--- src/rtl/mips_pkg.sv ---
// Shared MIPS definitions: opcodes, instruction field positions
// and the fetch FSM state type.
package mips_pkg;

  localparam logic [5:0] OP_RTYPE = 6'b000000;
  localparam logic [5:0] OP_J     = 6'b000010;
  localparam logic [5:0] OP_BEQ   = 6'b000100;
  localparam logic [5:0] OP_ADDI  = 6'b001000;
  localparam logic [5:0] OP_LW    = 6'b100011;
  localparam logic [5:0] OP_SW    = 6'b101011;
  localparam logic [5:0] OP_LWC1  = 6'b110001;
  localparam logic [5:0] OP_SWC1  = 6'b111001;
  localparam logic [5:0] OP_COP1  = 6'b010001;

  localparam int OP_HI  = 31;
  localparam int OP_LO  = 26;
  localparam int FN_HI  = 5;
  localparam int FN_LO  = 0;
  localparam int IMM_HI = 15;
  localparam int IMM_LO = 0;
  localparam int TGT_HI = 25;
  localparam int TGT_LO = 0;

  typedef enum logic {
    FETCH,
    ISSUE
  } fetch_state_t;

endpackage

--- src/rtl/next_pc.sv ---
// Next-PC selection: jump, taken beq, or sequential.
// Jump wins over branch when the decoder raises both.
module next_pc
  import mips_pkg::*;
(
  input  logic [31:0]     pc,
  input  logic [TGT_HI:0] target,
  input  logic            branch,
  input  logic            pcsrc,
  input  logic            alu_zero,
  output logic [31:0]     npc
);

  logic [31:0] pc4;
  logic [31:0] boff;

  always_comb begin
    pc4  = pc + 32'd4;
    boff = {{14{target[IMM_HI]}}, target[IMM_HI:IMM_LO], 2'b00};
    npc  = pc4;
    if (pcsrc) begin
      npc = {pc4[31:28], target[TGT_HI:TGT_LO], 2'b00};
    end else if (branch && alu_zero) begin
      npc = pc4 + boff;
    end
  end

endmodule

--- src/rtl/instr_fetch.sv ---
// Fetch stage: PC register, imem req/ack handshake, instruction
// hold for decode until the datapath retires it.
module instr_fetch
  import mips_pkg::*;
#(
  parameter logic [31:0] RESET_PC = 32'h0000_0000,
  parameter int          CNT_W    = 32
) (
  input  logic             clk,
  input  logic             rst,
  output logic             imem_req,
  output logic [31:0]      imem_addr,
  input  logic             imem_ack,
  input  logic [31:0]      imem_rdata,
  output logic [31:0]      instr,
  output logic [5:0]       ins_H,
  output logic [5:0]       ins_L,
  output logic             instr_valid,
  output logic [31:0]      pc,
  input  logic             exec_done,
  input  logic             Branch,
  input  logic             PCSrc,
  input  logic             alu_zero,
  output logic [CNT_W-1:0] retired
);

  fetch_state_t     state_q, state_d;
  logic [31:0]      pc_q, pc_d;
  logic [31:0]      instr_q, instr_d;
  logic             req_q, req_d;
  logic [CNT_W-1:0] ret_q, ret_d;
  logic [31:0]      npc;

  next_pc u_next_pc (
    .pc       (pc_q),
    .target   (instr_q[TGT_HI:0]),
    .branch   (Branch),
    .pcsrc    (PCSrc),
    .alu_zero (alu_zero),
    .npc      (npc)
  );

  // req only rises one cycle after reset, so a stale ack is dropped
  always_comb begin
    state_d = state_q;
    pc_d    = pc_q;
    instr_d = instr_q;
    ret_d   = ret_q;
    unique case (state_q)
      FETCH: begin
        if (req_q && imem_ack) begin
          instr_d = imem_rdata;
          state_d = ISSUE;
        end
      end
      ISSUE: begin
        if (exec_done) begin
          pc_d    = npc;
          ret_d   = ret_q + CNT_W'(1);
          state_d = FETCH;
        end
      end
      default: state_d = FETCH;
    endcase
    req_d = (state_d == FETCH);
  end

  always_ff @(posedge clk or posedge rst) begin
    if (rst) begin
      state_q <= FETCH;
      pc_q    <= RESET_PC;
      instr_q <= '0;
      req_q   <= 1'b0;
      ret_q   <= '0;
    end else begin
      state_q <= state_d;
      pc_q    <= pc_d;
      instr_q <= instr_d;
      req_q   <= req_d;
      ret_q   <= ret_d;
    end
  end

  assign imem_req    = req_q;
  assign imem_addr   = pc_q;
  assign pc          = pc_q;
  assign instr       = instr_q;
  assign ins_H       = instr_q[OP_HI:OP_LO];
  assign ins_L       = instr_q[FN_HI:FN_LO];
  assign instr_valid = (state_q == ISSUE);
  assign retired     = ret_q;

endmodule
--- config.mk ---
export PLATFORM = ihp-sg13g2
export DESIGN_NAME = instr_fetch
export DESIGN_NICKNAME = d
export VERILOG_FILES = /design/src/rtl/mips_pkg.sv /design/src/rtl/next_pc.sv /design/src/rtl/instr_fetch.sv
export SDC_FILE = /design/constraint.sdc
export NUM_CORES = 1
export LEC_CHECK = 0
export ABC_AREA = 0
export BUFFER_PORTS_ARGS = -buffer_cell sg13g2_buf_2
export CORE_MARGIN = 22
export CORE_UTILIZATION = 35
export CTS_BUF_LIST = sg13g2_buf_4
export CTS_CLUSTER_DIAMETER = 30
export DETAILED_ROUTE_END_ITERATION = 8
export HOLD_SLACK_MARGIN = 0.02
export PLACE_DENSITY = 0.54
export SYNTH_ARGS = -nofsm -noshare
export SYNTH_HDL_FRONTEND = slang
export SYNTH_SLANG_ARGS = --single-unit
--- constraint.sdc ---
create_clock -name clk -period 3.45 [get_ports clk]
set_clock_uncertainty 0.1 [all_clocks]
set_input_delay 0.5175 -clock clk [delete_from_list [all_inputs] [get_ports clk]]
set_output_delay 0.5175 -clock clk [all_outputs]
set_load 0.01 [all_outputs]
* Word level (Yosys, flattened, before mapping) *
Cells that the tools add are included.

word-level totals
  flip-flop bits (word level) = 98
  input bits = 39
  output and inout port bits = 142
  word-level logic and storage cells = 19

cells by class
  $add $sub $neg = 3
  muxes and demuxes = 5
  bitwise operators = 2
  reduce and logical (&&, ||, !) cells = 4

operators by type and width
  cell                                                             number
  32-bit 2-to-1 mux                                                2
  32-bit by 1-bit adder with 32-bit output, second input constant  1
  32-bit by 3-bit adder with 32-bit output, second input constant  1
  32-bit adder                                                     1
  2-bit AND reduction                                              2
  1-bit logical AND                                                2
  1-bit 2-to-1 mux                                                 2
  1-bit inverter                                                   2
  1-bit case mux with 2 select lines                               1

* Longest topological paths before layout *
Gate-level depths: netlist of the first run.

  depth after elaboration = 4
  gate-level depth with buffers = 17

* Hierarchy *
Synthesis of the first run repeated with hierarchy kept, for this count alone.

second synthesis, totals
  cell total of the unflattened synthesis = 936
  area total of the unflattened synthesis = 13,688.9 um^2

by module, submodules not included
  module       times used  cells an instance  area each (um^2)  seq. area each (um^2)
  instr_fetch  1           309                7,431.8           4,800.9
  next_pc      1           627                6,257.1           0.0

* Least setup slack after synthesis of the first run *
No wires, ideal clock.

  kind = input -> register
  start point = input port exec_done
  end point = register ret_q[31], in the netlist retired[31]
  library setup time = 123 ps
  arrival time = 2,554 ps
  required time = 3,227 ps
  path slack = 673 ps
  cell stages on the path = 14
  buffers on the path = 3
  cells stage by stage = and4_2 -> nand3_1 -> nor2_2 -> nand4_1 -> nor4_2 -> and4_2 -> and3_2 -> buf_8 -> and4_1 -> buf_8 -> and4_1 -> buf_8 -> nand4_1 -> xnor2_1

on the way
  longest elaborated chain between the ends = 1

RTL lines
  what                                  RTL line           RTL
  start, declared                       instr_fetch.sv:20  input logic exec_done,
  2-bit AND reduction (no source line)  n/a
  end signal, assigned                  instr_fetch.sv:80  ret_q <= ret_d;
  end, declared                         instr_fetch.sv:31  logic [CNT_W-1:0] ret_q, ret_d;

No other way between the ends.
A chain may end at the register's enable or synchronous reset.

* Worst setup path in the final report of the first run *
  start point = register pc_q[9], in the netlist imem_addr[9]
  end point = register pc_q[29], in the netlist imem_addr[29]

on the way
  longest elaborated chain between the ends = 4

RTL lines
  what                                        RTL line           RTL
  start, declared                             instr_fetch.sv:28  logic [31:0] pc_q, pc_d;
  start signal, assigned                      instr_fetch.sv:77  pc_q <= pc_d;
  32-bit by 3-bit adder with 32-bit output *  next_pc.sv:18      pc4 = pc + 32'd4;
  32-bit adder                                next_pc.sv:24      npc = pc4 + boff;
  32-bit 2-to-1 mux                           next_pc.sv:23      end else if (branch && alu_zero) begin
  32-bit 2-to-1 mux *                         next_pc.sv:21      if (pcsrc) begin

Mark *: on every way between the ends. The rest lies on a longest branch, timed or not.

==> results of run 1 <==
where the power goes:
part / internal (W) / total, W / switching [W]
registers: 0.00198 / 0.00225 / 0.000272
logic: 0.00117 / 0.00266 / 0.00150
clock network: 0.000181 / 0.000461 / 0.000279
total: 0.00333 / 0.00538 / 0.00205
flip-flops by register name, summed over array words and instances, names as in the netlist:
signal and cells:
imem_addr 30, imem_req 1, instr 32, instr_valid 1, retired 32
cell usage after synthesis (all sizes together):
master  count
mux2       60
nand2b     13
dfrbpq     96
nand3      49
a221oi     15
and4        9
mux4        1
a21o       29
nor2b       3
buf       134
nor4       26
or4         5
inv        40
or2        15
nand3b      5
and3       10
nor3       32
or3         5
xor2       23
o21ai      82
a21oi      37
nand4      14
and2       23
tielo       1
nand2      77
a22oi      30
nor2       65
xnor2      47
worst max-delay path, cell delays in order (launching register included):
cell	delay, ns
sg13g2_dfrbpq_1	0.29
sg13g2_nand4_1	0.26
sg13g2_nor4_2	0.37
sg13g2_buf_2	0.23
sg13g2_nor3_1	0.07
sg13g2_o21ai_1	0.18
sg13g2_a22oi_1	0.16
sg13g2_and2_1	0.10
sg13g2_a221oi_1	0.35
sg13g2_buf_1	0.17
sg13g2_nor2b_1	0.16
sg13g2_a22oi_1	0.08
sg13g2_o21ai_1	0.11
sg13g2_xor2_1	0.11
final cells by class:
type | count | area [µm²] | area share (%)
clock buffer | 17 | 247 | 1.67
inverter | 40 | 218 | 1.47
multi-input combinational | 675 | 7360 | 49.7
sequential | 96 | 4700 | 31.8
tie | 4 | 29.0 | 0.196
timing repair buffer | 265 | 2250 | 15.2
how the worst max path moves through the flow:
stage | start | slack, ns | cells after the start | to
global route | imem_addr[9] | 0.33 | 13 | imem_addr[29]
floorplan | exec_done | 0.67 | 14 | retired[31]
global placement | exec_done | 0.49 | 12 | retired[31]
detailed placement | exec_done | 0.45 | 12 | retired[31]
finish | imem_addr[9] | 0.57 | 13 | imem_addr[29]
CTS | imem_addr[9] | 0.56 | 13 | imem_addr[29]
routing by layer:
layer   track usage, %  wire, µm
Metal4          0.0456       665
Metal3            12.8     15600
Metal5               0         0
Metal2            18.1     16900
through the flow:
stage | instances | total power, W | hold slack (ns) | worst slack (ns) | util [%]
3_5_place_dp | 1080 | 0.00496 | 0.170 | 0.454 | 38.7
5_1_grt | 1097 | 0.00578 | 0.204 | 0.333 | 39.3
6_report | 1097 | 0.00538 | 0.185 | 0.569 | 39.3
3_3_place_gp | 1080 | 0.00493 | 0.173 | 0.485 | 38.7
4_1_cts | 1097 | 0.00543 | 0.189 | 0.564 | 39.3
2_1_floorplan | 949 | 0.00413 | 0.186 | 0.673 | -
cell families after synthesis:
| logic type | share of synthesized area [%] |
|---|---|
| compound gates | 14.9 |
| xor+xnor | 7.60 |
| buf+inv | 9.75 |
| flops | 35.2 |
| mux | 8.42 |
| other cells | 0.0543 |
| simple gates | 24.1 |
==> results.ini, run 1 <==
[outcome]
status=finished, violations left
violations=max-fanout violations

[setup_path]
crit-reg2reg-capture=imem_addr[29]
critPathMaxFanout=8
worst-endpoint-arrival_ns=2.96
required_ns=3.53
r2r_slack_ns=0.57
crit_path_start_kind=flip-flop
critical_path.endpoint_type=flip-flop
r2r_cells=13
timing.rr.start=imem_addr[9]
timing_worst_setup_path_type=reg -> reg

[timing]
fmax_mhz=347
worst-slew-pin-transition_ns=0.438
setup_tns_ns=0
final.period_utilization_pct=83.5
finalHoldViolations=0
report.final.slew_viol_count=0
timing.final.setup_violations=0
unrepaired_setup_endpoints_after_global_routing=false
number_of_max_fanout_violations_in_the_final_report=1
timing.slew.headroom_pct=82.5
min_period_ns=2.88

[placement]
gpl.final_weighted_congestion=0.548
dp_hpwl_um=26700
place.port_buffers=176
postPlaceCellArea_um2=14600

[final_layout]
most_used_cells_in_the_layout_excluding_fill_and_tap_cells=180 x sg13g2_buf_2, 96 x sg13g2_dfrbpq_1, 85 x sg13g2_buf_1
n_antenna_cell=0
final_nets=1138
final_common_cell=sg13g2_buf_2
final_area_um2=14800
nFillCells=2468
areaGrowthSynthToFinish_pct=10.7
post_route_cells_drive_above_1_share_pct=19.2

[synth]
synth_cell_types=36
synth_top_area_share_pct=35.2
netlist_top_cells_area=sg13g2_dfrbpq_1 35%, sg13g2_mux2_1 8.1%, sg13g2_buf_1 6.0%, sg13g2_o21ai_1 5.6%, sg13g2_xnor2_1 5.1%
sequential_cell_area_fraction_in_the_yosys_report_pct=35.2
ys_ff_latch=96
synthCells=946
yosysWarningCount=1
synthDominantAreaCellType=sg13g2_dfrbpq_1
syn-cell-area_um2=13400
per_instance_average_area_after_synthesis_um2=14.1

[floorplan]
design.portCount=181
floorplan.initialDensity_pct=35.5
fp.coreArea_um2=37700
rows=51
dieArea_um2=57400
die_width_um=240
die_h_um=240
nWellTaps=0

[route]
routed_wire_length_per_instance_um=30.2
dr.pass1.iters=4
antenna_violating_nets_post_route=0
detail_route.vias_per_cell=6.31
drt_iter0_drc=309
postRouteWirelength_um=33200
drc_errors_left=0
via_count=6921

[clocking]
post_cts.repair.setup_buffers=0
cts.sink_count=96
cts_htree_levels=4
ctsHoldBuffers=0
clkTransAtPathRegs_ns=0.06
cts_tree=done
clk_root_buf=sg13g2_buf_4
clock_tree.buffer_depth=2
cts_inserted_buffers=17
clkLatencyLatePin_ns=0.31
postCtsResizedCells=0

[grt]
grt.total_usage_pct=7.61
grt-ovfl-total=0
grt_pass1_vias=7177
grt_antenna_before_repair=0
grt_pass1_wl_um=50600
grt_start_max_net_pins=17

[pwr]
power.density_nw_per_um2=363
power.static_leakage_nw=1480
vdd.ir_drop.worst_mv=7.20

[min_path]
hold_path_startpoint=retired[31]
min_delay_path_depth=1
hold_class=reg -> reg
min_delay_worst_endpoint=retired[31]

[flow_run]
max-cap-violations=0

Power figures use the tool's default switching activity.
==> inputs of run 2 (changes only) <==
--- a/config.mk
+++ b/config.mk
@@ -13,7 +13,7 @@
 export CTS_CLUSTER_DIAMETER = 30
 export DETAILED_ROUTE_END_ITERATION = 8
 export HOLD_SLACK_MARGIN = 0.02
-export PLACE_DENSITY = 0.54
+export PLACE_DENSITY = 0.56
 export SYNTH_ARGS = -nofsm -noshare
 export SYNTH_HDL_FRONTEND = slang
 export SYNTH_SLANG_ARGS = --single-unit
==> constraint.sdc (replaced) <==
create_clock -name clk -period 2.4 [get_ports clk]
set_clock_uncertainty 0.1 [all_clocks]
set_input_delay 0.36 -clock clk [delete_from_list [all_inputs] [get_ports clk]]
set_output_delay 0.36 -clock clk [all_outputs]
set_load 0.01 [all_outputs]
==> run 2 against run 1 <==
The flow still finishes with violations (max-fanout violations). Sequential share of layout area decreased by 2.6 points. Routed wire length rose by 3.8%. Sequential power increased by 42%. Clock power up 41%. Clock-buffer cell count unchanged. Worst setup slack worse by 0.53 ns.
==> results.ini, run 2 (synthesis results as in run 1) <==
[setup_path]
crit-reg2reg-capture=imem_addr[31]
required_ns=2.48  ; -1.05 ns
crit_path_start_kind=flip-flop
worst-endpoint-arrival_ns=2.44  ; -0.52 ns
crit_end=imem_addr[31]
timing.rr.start=imem_addr[4]
critPathMaxFanout=6  ; -2
startpoint=imem_addr[4]
r2r_cells=14  ; +1
critical_path.endpoint_type=flip-flop
timing_worst_setup_path_type=reg -> reg
r2r_slack_ns=0.04  ; -0.53 ns

[floorplan]
die_width_um=240  ; unchanged
floorplan.initialDensity_pct=35.5  ; unchanged
rows=51  ; unchanged
design.portCount=181  ; unchanged
nWellTaps=0  ; unchanged
dieArea_um2=57400  ; unchanged
die_h_um=240  ; unchanged
fp.coreArea_um2=37700  ; unchanged

[timing]
min_period_ns=2.36  ; -0.517 ns
final.period_utilization_pct=98.5  ; +15 points
number_of_max_fanout_violations_in_the_final_report=1  ; unchanged
final.setup.worst_slack_ns=0.0361  ; -0.533 ns
timing.final.setup_violations=0  ; unchanged
unrepaired_setup_endpoints_after_global_routing=true
fmax_mhz=423  ; +22%
report.final.slew_viol_count=0  ; unchanged
finalHoldViolations=0  ; unchanged
worst-slew-pin-transition_ns=0.402  ; -0.0359 ns
timing.slew.headroom_pct=84.0  ; +1.4 points

[route]
postRouteWirelength_um=34400  ; +3.8%
antenna_violating_nets_post_route=0  ; unchanged
routed_wire_length_per_instance_um=27.9  ; -7.7%
drc_errors_left=0  ; unchanged
dr.pass1.iters=4  ; unchanged
drt_iter0_drc=304  ; -1.6%
via_count=7394  ; +6.8%
detail_route.vias_per_cell=5.99  ; -5.0%

[final_layout]
n_antenna_cell=0  ; unchanged
most_used_cells_in_the_layout_excluding_fill_and_tap_cells=204 x sg13g2_buf_2, 184 x sg13g2_buf_1, 90 x sg13g2_dfrbpq_1
fin_util_pct=42.9  ; +3.5 points
instances_no_fill=1234  ; +12%
final_common_cell=sg13g2_buf_2
final_nets=1275  ; +12%
final_area_um2=16100  ; +9.0%
multiInputGateArea_um2=7460  ; +1.4%
areaGrowthSynthToFinish_pct=20.7
final-seq-area_um2=4710  ; +0.23%
nFillCells=2440  ; -1.1%
post_route_cells_drive_above_1_share_pct=22.2  ; +3.0 points

[grt]
grt-ovfl-total=0  ; unchanged
grt_antenna_before_repair=0  ; unchanged
global_route.usage.metal4_pct=0.0836  ; +0.038 points
metal3_usage_pct=13.1  ; +0.28 points
top_usage_layer=Metal2
grt_start_max_net_pins=17  ; unchanged
grt_pass1_vias=7652  ; +6.6%
grt.total_usage_pct=7.78  ; +0.17 points
grt_pass1_wl_um=52200  ; +3.1%
grt_use_metal2_pct=18.5  ; +0.36 points

[clocking]
cts_htree_levels=4  ; unchanged
cts_inserted_buffers=17  ; unchanged
cts_tree=done
clock_tree.buffer_depth=2  ; unchanged
clk_root_buf=sg13g2_buf_4
clkTransAtPathRegs_ns=0.05  ; about the same
cts.sink_count=96  ; unchanged
clkLatencyLatePin_ns=0.33  ; +0.02 ns

[pwr]
vdd.ir_drop.worst_mv=7.45  ; +3.5%
power.density_nw_per_um2=510  ; +41%
power.static_leakage_nw=1410  ; -4.9%
finalPower_w=0.00824  ; +53%

[placement]
place.port_buffers=176  ; unchanged
gpl.final_weighted_congestion=0.550  ; +0.36%
place_inst=1192  ; +10%
preCtsSetupSlack_ns=-0.0146  ; -0.468 ns
postPlaceCellArea_um2=15500  ; +6.2%
dp_hpwl_um=27900  ; +4.3%

[flow_run]
max-cap-violations=0  ; unchanged

[outcome]
violations=max-fanout violations
status=finished, violations left

[min_path]
min_delay_path_depth=2  ; +1
hold_class=in -> reg

-- run 2: per-layer routing --
layer | share of wire [%] | vias up | wire, µm
Metal1 | - | 3891 | -
Metal2 | 52 | 3407 | 18000
Metal3 | 46 | 96 | 15900
Metal4 | 1.5 | 0 | 502
Metal5 | 0 | - | 0
-- run 2: what timing repair did --
item | CTS | global route
endpoints found under the setup margin | 8 | 25
gates resized for setup | 3 | 46
setup buffers | 6 | 19
pin swaps | 7 | 45
hold buffers | 0 | 0
-- run 2: worst max-delay path: stages (launching register included) --
cell	delay (ns)
sg13g2_dfrbpq_2	0.21
sg13g2_nand4_1	0.16
sg13g2_buf_8	0.13
sg13g2_buf_4	0.10
sg13g2_or2_1	0.15
sg13g2_a221oi_1	0.16
sg13g2_a21o_1	0.17
sg13g2_a221oi_1	0.09
sg13g2_nor3_2	0.19
sg13g2_a221oi_1	0.12
sg13g2_buf_2	0.12
sg13g2_mux2_1	0.12
sg13g2_nand2b_1	0.08
sg13g2_a221oi_1	0.21
sg13g2_xnor2_1	0.13
-- run 2: report_power, final --
group / switching [W] / total (W) / internal, W
logic: 0.00235 / 0.00439 / 0.00204
clock network: 0.000390 / 0.000650 / 0.000260
registers: 0.000345 / 0.00320 / 0.00285
-- run 2: cell type report --
type	count	share of cell area (%)
sequential	96	29.2
tie	4	0.180
inverter	40	1.35
clock buffer	17	1.53
multi-input combinational	675	46.2
timing repair buffer	402	21.5
-- run 2: how the worst min path moves through the flow --
stage | start | to | slack (ns)
after floorplan | retired[31] | retired[31] | 0.19
final | imem_rdata[15] | instr[15] | 0.14
after global routing | imem_rdata[15] | instr[15] | 0.07
after detailed placement | retired[31] | retired[31] | 0.17
after CTS | imem_rdata[8] | instr[8] | 0.12
after global placement | retired[31] | retired[31] | 0.17
-- run 2: through the flow --
step | hold slack (ns) | setup TNS, ns
floorplan | 0.186 | -0.474
global placement | 0.172 | -0.228
detailed placement | 0.170 | -0.0264
CTS | 0.116 | 0
global route | 0.0678 | -0.393
finish | 0.138 | 0
==> inputs of run 3 (changes only) <==
--- a/config.mk
+++ b/config.mk
@@ -8,12 +8,12 @@
 export ABC_AREA = 0
 export BUFFER_PORTS_ARGS = -buffer_cell sg13g2_buf_2
 export CORE_MARGIN = 22
-export CORE_UTILIZATION = 35
+export CORE_UTILIZATION = 40
 export CTS_BUF_LIST = sg13g2_buf_4
 export CTS_CLUSTER_DIAMETER = 30
 export DETAILED_ROUTE_END_ITERATION = 8
 export HOLD_SLACK_MARGIN = 0.02
-export PLACE_DENSITY = 0.56
+export PLACE_DENSITY = 0.63
 export SYNTH_ARGS = -nofsm -noshare
 export SYNTH_HDL_FRONTEND = slang
 export SYNTH_SLANG_ARGS = --single-unit
==> run 3 against run 2 <==
Via count increased by 1.5%. Critical path depth up 11. Design area is 0.42% higher. The flow finishes with violations (max-fanout violations, negative setup slack).
==> results.ini, run 3 (synthesis results as in run 1) <==
[pwr]
power.density_nw_per_um2=516  ; +1.0%
vdd.ir_drop.worst_mv=8.31  ; +12%
p_sw_share_pct=37.4  ; -0.11 points
cell_internal_power_w=0.00523  ; +1.6%
power.static_leakage_nw=1130  ; -20%
switchingPower_w=0.00312  ; +1.2%
share_comb_of_total_power_pct=54.4  ; +1.1 points
p_clk_share_pct=7.6  ; -0.3 points
power.share.sequential_pct=38.0  ; -0.8 points

[grt]
grt_start_max_net_pins=17  ; unchanged
grt-ovfl-total=0  ; unchanged
grt.total_usage_pct=8.56  ; +0.78 points
grt_pass1_vias=7580  ; -0.94%
grt_antenna_before_repair=0  ; unchanged
grt_pass1_wl_um=51300  ; -1.8%

[route]
antenna_violating_nets_post_route=0  ; unchanged
detail_route.vias_per_cell=6.00  ; about the same
metal4RoutedLength_um=899  ; +79%
routed_wire_length_per_instance_um=27.1  ; -2.7%
route.layer.metal2.wl_um=17900  ; -0.31%
postRouteWirelength_um=34000  ; -1.3%
drc_errors_left=0  ; unchanged
via_count=7506  ; +1.5%
routed-wl-metal3_um=15200  ; -4.9%
drt_iter0_drc=333  ; +9.5%
dr.pass1.iters=4  ; unchanged

[timing]
worst-slew-pin-transition_ns=0.529  ; +0.128 ns
fmax_mhz=411  ; -2.9%
final.setup.worst_slack_ns=-0.0339  ; -0.0700 ns
min_period_ns=2.43  ; +0.0700 ns
report.final.slew_viol_count=0  ; unchanged
timing.final.setup_violations=1  ; +1
timing.slew.headroom_pct=78.9  ; -5.1 points
finalHoldViolations=0  ; unchanged
final.period_utilization_pct=101  ; +2.9 points
number_of_max_fanout_violations_in_the_final_report=1  ; unchanged
unrepaired_setup_endpoints_after_global_routing=true

[clocking]
clkLatencyLatePin_ns=0.31  ; -0.02 ns
cts.sink_count=96  ; unchanged
clkTransAtPathRegs_ns=0.06  ; about the same
cts_inserted_buffers=17  ; unchanged
cts_htree_levels=4  ; unchanged
cts_tree=done
clock_tree.buffer_depth=2  ; unchanged
clk_root_buf=sg13g2_buf_4

[floorplan]
rows=48  ; -5.9%
die_width_um=227  ; -5.3%
design.portCount=181  ; unchanged
floorplan.initialDensity_pct=40.4  ; +4.9 points
die_h_um=227  ; -5.3%
fp.coreArea_um2=33100  ; -12%
nWellTaps=0  ; unchanged
dieArea_um2=51500  ; -10%

[setup_path]
crit_end=imem_addr[6]
r2r_slack_ns=-0.03  ; -0.07 ns
crit-reg2reg-capture=imem_addr[6]
startpoint=imem_addr[5]
path_common_cell=sg13g2_buf_1
critPathMaxFanout=5  ; -1
crit_path_start_kind=flip-flop
cp_slowest_stage_delay_ns=0.20  ; about the same
worst_path_max_delay_cell=sg13g2_dfrbpq_1
worst-endpoint-arrival_ns=2.51  ; +0.07 ns
critical_path.endpoint_type=flip-flop
r2r_cells=25  ; +11
timing.rr.start=imem_addr[5]
required_ns=2.48  ; about the same
timing_worst_setup_path_type=reg -> reg

[final_layout]
final_area_um2=16200  ; +0.42%
nFillCells=2038  ; -16%
post_route_cells_drive_above_1_share_pct=20.8  ; -1.4 points
fin_util_pct=49.0  ; +6.1 points
n_antenna_cell=0  ; unchanged
most_used_cells_in_the_layout_excluding_fill_and_tap_cells=204 x sg13g2_buf_2, 204 x sg13g2_buf_1, 93 x sg13g2_dfrbpq_1
areaGrowthSynthToFinish_pct=21.2
final_nets=1293  ; +1.4%

[outcome]
status=finished, violations left
violations=max-fanout violations, negative setup slack

[placement]
dp_hpwl_um=27100  ; -2.7%
postPlaceCellArea_um2=15500  ; +0.39%
place.port_buffers=176  ; unchanged
gpl.final_weighted_congestion=0.541  ; -1.6%

[min_path]
hold_class=in -> reg

[flow_run]
max-cap-violations=0  ; unchanged

## run 3: changes by cell type in the layout (fill, tap and decap cells not counted), sizes merged
cell	delta
buf	+18
## run 3: cell type report
class,instances,area (µm²),area share [%]
repair buffers,420,3570,22.0
multi-input cells,675,7440,45.9
tie cells,4,29.0,0.179
clock buffers,17,247,1.52
flip-flops and latches,96,4710,29.0
inverters,40,218,1.34
## run 3: how the worst min path moves through the flow
| stage | startpoint | to | slack, ns | depth (start not counted) |
|---|---|---|---|---|
| 2_1_floorplan | retired[31] | retired[31] | 0.19 | 1 |
| 3_3_place_gp | retired[31] | retired[31] | 0.17 | 1 |
| 3_5_place_dp | retired[31] | retired[31] | 0.17 | 1 |
| 4_1_cts | imem_rdata[21] | instr[21] | 0.11 | 2 |
| 5_1_grt | imem_rdata[16] | instr[16] | 0.09 | 2 |
| 6_report | imem_rdata[21] | instr[21] | 0.13 | 2 |
## run 3: timing repair
item / 4_1_cts / 5_1_grt
gates resized for setup: 1 / 33
pin swaps: 0 / 23
hold buffers: 0 / 0
endpoints found under the hold margin: 0 / 0
endpoints found under the setup margin: 2 / 19
setup buffers: 0 / 35
gates cloned: 0 / 0
## run 3: worst max-delay path: cells and delay by family (launching register included)
family	cells	cell delay, ns
buffers and inverters	20	1.41
and+or+nand+nor	3	0.42
DFF	1	0.20
xor gates and xnor gates	1	0.13
AOI/OAI and AO/OA	1	0.04
## run 3: per-layer routing
metal	vias to the layer above	global-route usage, %	share of wire [%]
Metal3	162	13.8	45
Metal5	-	0	0
Metal1	3926	-	-
Metal4	0	0.0429	2.6
Metal2	3418	21.2	53
## run 3: through the flow
stage | setup TNS (ns) | std cells | power [W] | hold WS, ns | setup WS [ns]
floorplan | -0.474 | 949 | 0.00594 | 0.186 | -0.164
global placement | -0.0222 | 1200 | 0.00739 | 0.174 | -0.0216
detailed placement | -0.0457 | 1200 | 0.00745 | 0.172 | -0.0285
CTS | 0 | 1217 | 0.00812 | 0.109 | 0.00687
global route | -0.739 | 1252 | 0.00895 | 0.0860 | -0.158
finish | -0.0339 | 1252 | 0.00836 | 0.132 | -0.0339
## run 3: power groups by stage
stage	combinational, W	sequential [W]	clock [W]
4_1_cts	0.00427	0.00318	0.000667
6_report	0.00455	0.00318	0.000633
3_5_place_dp	0.00424	0.00321	0
3_3_place_gp	0.00419	0.00320	0
5_1_grt	0.00498	0.00324	0.000731
2_1_floorplan	0.00277	0.00318	0
